File: src/rtl/vga_draw_arbiter.sv
// vga_draw_arbiter: lets N drawing engines share the one VGA adapter pixel port.
// An engine owns the port for a whole burst, which ends on done, on req drop,
// or when the hold counter expires. At least one idle cycle separates bursts.
// Every output toward the adapter is a register.
module vga_draw_arbiter #(
    parameter int N_CH     = 3,
    parameter int XW       = 9,
    parameter int YW       = 8,
    parameter int CW       = 3,
    parameter int RR_MODE  = 0,
    parameter int MAX_HOLD = 2**17 - 1
) (
    input  logic                 clock,
    input  logic                 resetn,
    input  logic [N_CH-1:0]      req,
    input  logic [N_CH-1:0]      done,
    input  logic [N_CH-1:0]      plot_in,
    input  logic [N_CH*XW-1:0]   x_in,
    input  logic [N_CH*YW-1:0]   y_in,
    input  logic [N_CH*CW-1:0]   color_in,
    output logic [N_CH-1:0]      grant,
    output logic                 busy,
    output logic                 plot,
    output logic [XW-1:0]        X,
    output logic [YW-1:0]        Y,
    output logic [CW-1:0]        color,
    output logic                 timeout
);

    localparam int IW = (N_CH > 1) ? $clog2(N_CH) : 1;
    localparam int HW = (MAX_HOLD > 0) ? $clog2(MAX_HOLD + 1) : 1;
    localparam logic [HW-1:0] HOLD_LAST = HW'((MAX_HOLD == 0) ? 0 : MAX_HOLD - 1);

    typedef enum logic [0:0] {IDLE = 1'b0, BUSY = 1'b1} state_t;

    state_t          state, state_n;
    logic [IW-1:0]   owner, owner_n;
    logic [IW-1:0]   rr_ptr, rr_n;
    logic [HW-1:0]   hold, hold_n;
    logic [N_CH-1:0] grant_n;
    logic            plot_n, timeout_n;
    logic [XW-1:0]   x_n;
    logic [YW-1:0]   y_n;
    logic [CW-1:0]   c_n;

    logic [IW-1:0]   win_idx;
    logic            win_found;
    logic            expire, release_now;

    assign busy = (state == BUSY);

    // Winner search: scan from index 0 (fixed) or from the rr pointer (round-robin).
    always_comb begin
        int cand;
        cand      = 0;
        win_idx   = '0;
        win_found = 1'b0;
        for (int k = 0; k < N_CH; k++) begin
            if (RR_MODE != 0) cand = (int'(rr_ptr) + k) % N_CH;
            else              cand = k;
            if (!win_found && req[cand]) begin
                win_found = 1'b1;
                win_idx   = IW'(cand);
            end
        end
    end

    // Release happens on the owner's done, the owner's req drop, or counter expiry.
    always_comb begin
        expire      = (MAX_HOLD != 0) && (hold == HOLD_LAST);
        release_now = done[owner] || !req[owner] || expire;
    end

    // Next-state and next-output logic; outputs default to holding, plot and timeout to 0.
    always_comb begin
        state_n   = state;
        owner_n   = owner;
        rr_n      = rr_ptr;
        hold_n    = hold;
        grant_n   = grant;
        plot_n    = 1'b0;
        timeout_n = 1'b0;
        x_n       = X;
        y_n       = Y;
        c_n       = color;
        case (state)
            IDLE: begin
                if (win_found) begin
                    state_n          = BUSY;
                    owner_n          = win_idx;
                    hold_n           = '0;
                    grant_n          = '0;
                    grant_n[win_idx] = 1'b1;
                end
            end
            BUSY: begin
                // The pixel presented in the release cycle is still forwarded.
                plot_n = plot_in[owner] & req[owner];
                x_n    = x_in[int'(owner)*XW +: XW];
                y_n    = y_in[int'(owner)*YW +: YW];
                c_n    = color_in[int'(owner)*CW +: CW];
                if (hold != '1) hold_n = hold + 1'b1;
                if (release_now) begin
                    state_n   = IDLE;
                    grant_n   = '0;
                    timeout_n = expire && req[owner] && !done[owner];
                    if (int'(owner) == N_CH - 1) rr_n = '0;
                    else                         rr_n = owner + 1'b1;
                end
            end
            default: state_n = IDLE;
        endcase
    end

    // State, counters and adapter-facing registers; everything clears on reset.
    always_ff @(posedge clock or negedge resetn) begin
        if (!resetn) begin
            state   <= IDLE;
            owner   <= '0;
            rr_ptr  <= '0;
            hold    <= '0;
            grant   <= '0;
            plot    <= 1'b0;
            timeout <= 1'b0;
            X       <= '0;
            Y       <= '0;
            color   <= '0;
        end else begin
            state   <= state_n;
            owner   <= owner_n;
            rr_ptr  <= rr_n;
            hold    <= hold_n;
            grant   <= grant_n;
            plot    <= plot_n;
            timeout <= timeout_n;
            X       <= x_n;
            Y       <= y_n;
            color   <= c_n;
        end
    end

endmodule

File: config.mk
export PLATFORM = asap7
export DESIGN_NAME = vga_draw_arbiter
export DESIGN_NICKNAME = d
export VERILOG_FILES = /design/src/rtl/vga_draw_arbiter.sv
export SDC_FILE = /design/constraint.sdc
export NUM_CORES = 1
export LEC_CHECK = 0
export ABC_AREA = 1
export CAP_MARGIN = 40
export CORE_MARGIN = 0.75
export CORE_UTILIZATION = 65
export CORNER = WC
export CTS_BUF_LIST = BUFx8_ASAP7_75t_R
export DETAILED_ROUTE_END_ITERATION = 8
export DONT_BUFFER_PORTS = 1
export PLACE_DENSITY = 0.87
export SETUP_SLACK_MARGIN = 2.0
export SLEW_MARGIN = 15
export SYNTH_ARGS = -nofsm -noshare
export SYNTH_HDL_FRONTEND = slang
export SYNTH_SLANG_ARGS = --single-unit
File: constraint.sdc
# times in ps, capacitances in fF
create_clock -name clock -period 1040 [get_ports clock]
set_input_delay 52 -clock clock [delete_from_list [all_inputs] [get_ports clock]]
set_output_delay 52 -clock clock [all_outputs]
set_load 1 [all_outputs]
==> flow_summary.ini, run 1 <==
[run_status]
status = finished, final reports clean

[global_routing]
grt_max_degree = 46
track_usage_pct = 10.15
grt.overflow.total = 0
grt_pass1_wl_um = 1174
grt_pass1_vias = 2786

[sta]
skew_ps = 3.806
setup_violations = 0
fmax_mhz = 2034
slew_headroom_pct = 30.61
grt_setup_unrepaired = false
finalHoldViolations = 0
fin_crit_ps = 491.6
timing.setup.tns_ps = 0
period_share_pct = 47.27
worstMarginPinSlew_ps = 222.1
maxSlewViolCount = 0

[worst_hold_path]
hold_class = in -> reg
worstHoldStart = req[1]
worstHoldPathCells = 2
min_to = grant[1]

[floorplanning]
initial_core_util_pct = 67.07
die_w_um = 9.562
die_h_um = 9.562
dieArea_um2 = 91.43
core_um2 = 63.00
fp-row-count = 29
io-pin-count = 97

[logic_synthesis]
synth_cells = 309
syn-mean-instance-area_um2 = 0.1367
synth-seq-cells = 45
synthDistinctLibCells = 29
ys_seq_area_share_pct = 40.37
yosys_warnings = 1
netlist_area_um2 = 42.25

[drt]
first_pass_iters = 4
ant_nets = 0
drcViolationCount = 0
first_iter_violations = 59
wl_per_cell_um = 1.823
vias_per_cell = 6.941
num_vias = 2818
wl_um = 740

[critical_path]
crit_type = reg -> reg
rr_endpoint = grant[0]
r2r-start = owner[1]
crit_arrival_ps = 533
crit_required_ps = 1081
r2r_slack_ps = 548
crit_path_end_kind = flip-flop
ff2ff_path_depth = 9
start_kind = flip-flop
crit_path_max_fanout = 14

[layout]
synthToLayoutAreaGrowth_pct = 8.868
layout_common_cells = INVx1 (48), DFFASRHQNx1 (45), TIEHIx1 (45)
nets = 418
final_cells = 406
drive_gt1_share_pct = 29.89
layout_commonest_cell = INVx1
final_util_pct = 73.02
antennaDiodeCount = 0

[placed_design]
gp_congestion = 0.5542
dp_hpwl_um = 559.4
io_buffers = 0
dp.cells = 396

[clocking]
cts_hold_buf = 2
clock_path_buffers = 2
clock_latency_ps = 69
cts_tree = done
clock-sinks = 45
cts_buffers = 5
cts_setup_buffers = 0
cts_htree_levels = 2
clkSlewWorstSetupHoldPaths_ps = 25
cts_root_buffer = BUFx8

[pwr]
power_w = 0.0001981
p_per_area_mw_per_mm2 = 4307
p_leak_nw = 411.1
vdd.ir_drop.worst_mv = 1.153

[run]
cap_violations = 0
-- registers in the layout, summed over array words and instances, names as in the netlist --
signal,flops
hold,17
X,9
Y,8
color,3
grant,3
owner,2
busy,1
plot,1
timeout,1
-- worst max path at each step --
stage,start,slack [ps],cells past startpoint,to
3_3_place_gp,owner[1],563,4,plot
4_1_cts,owner[1],550,9,grant[0]
6_report,owner[1],548,9,grant[0]
3_5_place_dp,owner[1],551,9,grant[0]
5_1_grt,owner[1],530,9,grant[0]
2_1_floorplan,hold[1],640,8,hold[2]
-- area by class of cell --
class                           count  area [um2]
Clock buffer                        6       1.050
Tie cell                           45       1.968
Clock inverter                      2      0.1604
Inverter                           51       2.289
Timing Repair Buffer                5      0.4374
Multi-Input combinational cell    194       21.35
Sequential cell                    45       17.06
Tap cell                           58       1.691
Fill cell                         332       17.00
-- report_power, final --
part	switching, W	total [W]	internal [W]	leakage [nW]
Sequential	0.00000714	0.0000612	0.0000539	101
Combinational	0.0000553	0.000107	0.0000517	288
Clock	0.0000136	0.0000297	0.0000160	22.3
Total	0.0000761	0.000198	0.000122	411
-- per-stage QoR --
| step | setup WS, ps | hold slack (ps) | cell area, um2 |
|---|---|---|---|
| finish | 548.4 | 1.721 | 46.00 |
| global route | 530.3 | 3.855 | 46.00 |
| CTS | 550.5 | 2.030 | 46.00 |
| detailed placement | 550.9 | 24.97 | 44.57 |
| global placement | 562.6 | 24.95 | 44.57 |
| floorplan | 639.6 | 23.75 | 44.18 |
-- cell families (layout without fill, tap and decap cells) --
logic type / Yosys count / in the layout / share of synthesized area, %
other: 1 / 45 / 0.1035
buffers and inverters: 69 / 64 / 9.006
DFF: 45 / 45 / 40.37
and+or+nand+nor: 66 / 66 / 15.84
xor gates and xnor gates: 7 / 7 / 2.657
AOI/OAI and AO/OA: 121 / 121 / 32.02
-- synth_stat cells --
cell	count	share of area [%]
AND3x1	6	1.2
XNOR2x2	4	1.5
NAND3x1	3	1.1
INVx2	1	0.14
AND2x2	2	0.41
BUFx2	15	2.6
AO22x1	1	0.31
NAND2x1	21	4.3
INVx3	1	0.17
NOR2x1	20	4.1
AO21x2	4	0.97
NOR2x2	5	1.7
OA22x2	20	6.9
AO21x1	29	6.0
OR3x4	1	0.31
DFFASRHQNx1	45	40
NOR3x1	1	0.38
AOI21x1	5	1.4
BUFx3	2	0.41
TIEHIx1	1	0.10
XOR2x2	3	1.1
OAI22x1	12	4.1
INVx1	49	5.1
OA21x2	43	10
BUFx12f	1	0.62
OR2x2	1	0.21
NAND2x2	5	1.7
OR3x1	1	0.21
OAI21x1	7	1.9
-- layer usage --
layer  vias to the layer above  GRT usage [%]  routed length [um]
M7                           -              0                   0
M6                           0              0                   0
M5                           0          5.144                  65
M4                          63          3.539                  85
M3                         191          21.27                 352
M2                        1511          19.69                 236
M1                        1053              -                   -
-- worst max-delay path: stages, from the launching register on --
cell	delay, ps
DFFASRHQNx1	150
BUFx2	89
INVx1	36
NAND3x1	35
INVx1	25
OAI21x1	23
NOR2x1	27
AOI21x1	36
NAND2x1	21
NAND2x1	21
No activity file was read; power rests on OpenSTA's default activity.
==> run 2, diff against run 1 <==
==> constraint.sdc (replaced) <==
# times in ps, capacitances in fF
create_clock -name clock -period 473 [get_ports clock]
set_input_delay 23.65 -clock clock [delete_from_list [all_inputs] [get_ports clock]]
set_output_delay 23.65 -clock clock [all_outputs]
set_load 1 [all_outputs]
==> flow_summary.ini, run 2 (same netlist as run 1, synthesis figures left out) <==
[floorplanning]
core_um2 = 63.00
die_w_um = 9.562
dieArea_um2 = 91.43
io-pin-count = 97
initial_core_util_pct = 67.07
fp-row-count = 29
die_h_um = 9.562

[layout]
final_util_pct = 78.82
layout_common_cells = BUFx2 (51), INVx1 (49), DFFASRHQNx1 (45), TIEHIx1 (45), OA21x2 (43)
drive_gt1_share_pct = 38.60
final_cells = 457
layout_commonest_cell = BUFx2
fillers = 312
largest-register = hold
largest_reg_flops = 17
biggestRegsByFlops = hold x17, X x9, Y x8
antennaDiodeCount = 0
synthToLayoutAreaGrowth_pct = 17.53
nets = 469

[drt]
first_iter_violations = 61
drcViolationCount = 0
ant_nets = 0
first_pass_iters = 2
wl_per_cell_um = 1.744
num_vias = 3099
wl_um = 797
vias_per_cell = 6.781

[sta]
finalHoldViolations = 0
grt_setup_unrepaired = false
timing.setup.tns_ps = 0
hold_slack_ps = 0.9892
fmax_mhz = 2391
skew_ps = 3.544
setup_ws_ps = 54.78
maxSlewViolCount = 0
fin_crit_ps = 418.2
setup_violations = 0
slew_headroom_pct = 52.42
period_share_pct = 88.42
worstMarginPinSlew_ps = 152.3

[worst_hold_path]
hold_class = in -> async

[global_routing]
grt_pass1_wl_um = 1311
grt_max_degree = 46
track_usage_pct = 11.24
grt_pass1_vias = 3124
grt.overflow.total = 0

[pwr]
p_leak_nw = 461.4
p_int_w = 0.0002892
p_sw_share_pct = 37.95
pwr-share-clk_pct = 12.3
p_per_area_mw_per_mm2 = 9401
p_switching_w = 0.0001772
vdd.ir_drop.worst_mv = 2.489
p_seq_share_pct = 28.7
combPwrFrac_pct = 59.0

[clocking]
clock_latency_ps = 69
cts_htree_levels = 2
cts_buffers = 5
cts_root_buffer = BUFx8
cts_tree = done
clock-sinks = 45
clock_path_buffers = 2
clkSlewWorstSetupHoldPaths_ps = 25

[placed_design]
gp_congestion = 0.5481
io_buffers = 0
dp.cells = 400
dp_hpwl_um = 566.1
place_ws_ps = 55.69

[run_status]
status = finished, final reports clean

[critical_path]
crit_required_ps = 507
max_stage_delay_ps = 124
crit_path_end_kind = flip-flop
crit_chain = NOR2x2 -> NAND2x2 -> NOR2x2 -> INVx3 -> OAI21x1 -> NAND2x2 -> OAI22x1
crit_slowest_cell = DFFASRHQNx1
crit_path_max_fanout = 12
crit_arrival_ps = 452
start_kind = flip-flop
crit_type = reg -> reg

[run]
cap_violations = 0
-- run 2: cell count changes in the layout (fill, tap and decap cells not counted), sizes merged --
cell  before  now
BUF       11   61
INV       53   54
-- run 2: worst paths after layout --
path	start	to	slack, ps	cells after the start
max	hold[1]	hold[10]	55	7
min	resetn	hold[0]	1	3
max reg2reg	hold[1]	hold[10]	55	7
min reg2reg	grant[2]	grant[2]	84	1
max in group asynchronous	resetn	X[7]	433	3
min in group clock	req[0]	grant[1]	3	4
-- run 2: metal layers --
layer	vias to the layer above	track usage (%)	wire length [um]
M1	1155	-	-
M2	1627	21.21	235
M3	248	25.31	405
M4	69	3.171	102
M5	0	4.712	53
M6	0	0	0
M7	-	0	0
-- run 2: layout make-up --
cell class,instances,area (um2),area share [%]
Tie cell,45,1.968,3.964
Multi-Input combinational cell,194,21.35,42.98
Sequential cell,45,17.06,34.35
Inverter,51,2.289,4.610
Clock inverter,3,0.1604,0.3230
Tap cell,58,1.691,3.406
Clock buffer,5,0.8748,1.762
Timing Repair Buffer,56,4.272,8.602
-- run 2: metrics by stage --
| step | total power (W) | area [um2] |
|---|---|---|
| finish | 0.0004668 | 49.66 |
| global route | 0.0004853 | 49.66 |
| CTS | 0.0004650 | 49.66 |
| detailed placement | 0.0003717 | 44.91 |
| global placement | 0.0003683 | 44.91 |
| floorplan | 0.0003600 | 44.18 |
-- run 2: critical path: cells and delay by family (launching register included) --
| kind | cells | cell delay (ps) |
|---|---|---|
| simple gates | 4 | 169 |
| flops | 1 | 124 |
| compound gates | 2 | 66 |
| buf+inv | 1 | 21 |
-- run 2: power by group through the flow --
| stage | clock network [W] | registers [W] | logic, W |
|---|---|---|---|
| after global placement | 0 | 0.000135 | 0.000233 |
| after detailed placement | 0 | 0.000136 | 0.000236 |
| after global routing | 0.0000605 | 0.000136 | 0.000289 |
| after CTS | 0.0000583 | 0.000134 | 0.000273 |
| final | 0.0000576 | 0.000134 | 0.000275 |
| after floorplan | 0 | 0.000132 | 0.000228 |
-- run 2: what timing repair did --
item | CTS | global route
hold buffers | 49 | 0
hold endpoints to repair | 69 | 0
setup buffers | 0 | 0
==> run 3, diff against run 2 <==
--- a/config.mk
+++ b/config.mk
@@ -13,7 +13,7 @@
 export CTS_BUF_LIST = BUFx8_ASAP7_75t_R
 export DETAILED_ROUTE_END_ITERATION = 8
 export DONT_BUFFER_PORTS = 1
-export PLACE_DENSITY = 0.87
+export PLACE_DENSITY = 0.82
 export SETUP_SLACK_MARGIN = 2.0
 export SLEW_MARGIN = 15
 export SYNTH_ARGS = -nofsm -noshare
==> flow_summary.ini, run 3 (same netlist as run 1, synthesis figures left out) <==
[run_status]
status = finished, final reports clean

[critical_path]
crit_type = reg -> reg
crit_path_max_fanout = 12
start_kind = flip-flop
crit_arrival_ps = 451
crit_required_ps = 508
crit_path_end_kind = flip-flop

[drt]
first_iter_violations = 13
wl_um = 800
drcViolationCount = 0
num_vias = 3029
wl_per_cell_um = 1.747
vias_per_cell = 6.614
first_pass_iters = 2
ant_nets = 0

[clocking]
cts_hold_buf = 48
cts_root_buffer = BUFx8
cts_buffers = 5
clock-sinks = 45
clock_latency_ps = 69
clkSlewWorstSetupHoldPaths_ps = 25
cts_tree = done
clock_path_buffers = 2
cts_setup_buffers = 0
cts_htree_levels = 2

[worst_hold_path]
hold_class = in -> async

[floorplanning]
fp-row-count = 29
io-pin-count = 97
core_um2 = 63.00
initial_core_util_pct = 67.07
die_w_um = 9.562
dieArea_um2 = 91.43
die_h_um = 9.562

[placed_design]
dpl-instance-area_um2 = 45.02
io_buffers = 0
gp_congestion = 0.5651
dp_hpwl_um = 583.7

[global_routing]
grt_util_m4_pct = 3.263
m3_usage_pct = 24.46
grt_max_degree = 46
busiest_layer = M3
use_m2_pct = 22.36
grt.overflow.total = 0
track_usage_pct = 11.13
grt_pass1_wl_um = 1304
grt_pass1_vias = 3055

[pwr]
p_per_area_mw_per_mm2 = 9368
pwr-share-clk_pct = 12.3
combPwrFrac_pct = 59.0
p_switching_w = 0.0001762
p_sw_share_pct = 37.78
p_seq_share_pct = 28.7
p_int_w = 0.0002897
vdd.ir_drop.worst_mv = 2.890
p_leak_nw = 464.0

[layout]
synthToLayoutAreaGrowth_pct = 17.80
fin_area_um2 = 49.78
biggestRegsByFlops = hold x17, X x9, Y x8
largest-register = hold
nets = 470
layout_commonest_cell = BUFx2
layout_common_cells = BUFx2 (51), INVx1 (49), DFFASRHQNx1 (45), TIEHIx1 (45), OA21x2 (43)
largest_reg_flops = 17
antennaDiodeCount = 0
drive_gt1_share_pct = 38.75

[sta]
slew_headroom_pct = 50.85
fmax_mhz = 2403
worstMarginPinSlew_ps = 157.3
grt_setup_unrepaired = false
period_share_pct = 88.00
maxSlewViolCount = 0
setup_violations = 0
skew_ps = 4.617
finalHoldViolations = 0
fin_crit_ps = 416.2
timing.setup.tns_ps = 0

[run]
cap_violations = 0
## run 3: layer usage
layer	share of wire [%]	vias up	wire, um
M1	-	1157	-
M2	31	1588	245
M3	50	216	396
M4	13	68	102
M5	6.9	0	55
M6	0	0	0
M7	0	-	0
## run 3: final timing paths
kind / startpoint / to / slack [ps] / cells after the start
hold / removal: resetn / hold[1] / 2 / 3
setup reg to reg: hold[1] / hold[13] / 57 / 7
setup / recovery: hold[1] / hold[13] / 57 / 7
min in group clock: req[0] / grant[1] / 4 / 4
hold reg to reg: grant[2] / grant[2] / 85 / 1
max in group asynchronous: resetn / Y[1] / 434 / 3
## run 3: stage by stage
| stage | util, % | hold slack, ps | setup slack (ps) | power (W) | cells |
|---|---|---|---|---|---|
| 3_3_place_gp | 71.46 | -3.355 | 63.39 | 0.0003711 | 401 |
| 2_1_floorplan | - | -4.598 | 72.56 | 0.0003600 | 353 |
| 3_5_place_dp | 71.46 | -3.584 | 57.36 | 0.0003746 | 401 |
| 5_1_grt | 79.01 | 5.418 | 40.40 | 0.0004852 | 458 |
| 4_1_cts | 78.89 | 0.3954 | 56.58 | 0.0004662 | 457 |
| 6_report | 79.01 | 1.585 | 56.78 | 0.0004663 | 458 |
## run 3: final cells by class
cell class                 instances  area (um2)
multi-input combinational        194       21.35
sequential                        45       17.06
fill                             300       13.22
timing repair buffer              57       4.389
inverter                          51       2.289
tie                               45       1.968
tap                               58       1.691
clock buffer                       5      0.8748
clock inverter                     3      0.1604
## run 3: critical path, stage by stage (launching register included)
cell	delay (ps)
DFFASRHQNx1	124
NOR2x2	37
NAND2x2	33
NOR2x2	47
INVx3	20
OAI21x1	35
NAND2x2	50
OAI22x1	31
## run 3: power by group through the flow
stage                     registers (W)  clock network, W  logic, W
after floorplan                0.000132                 0  0.000228
after global placement         0.000135                 0  0.000236
after detailed placement       0.000136                 0  0.000239
after CTS                      0.000134         0.0000582  0.000274
after global routing           0.000136         0.0000605  0.000289
final                          0.000134         0.0000574  0.000275
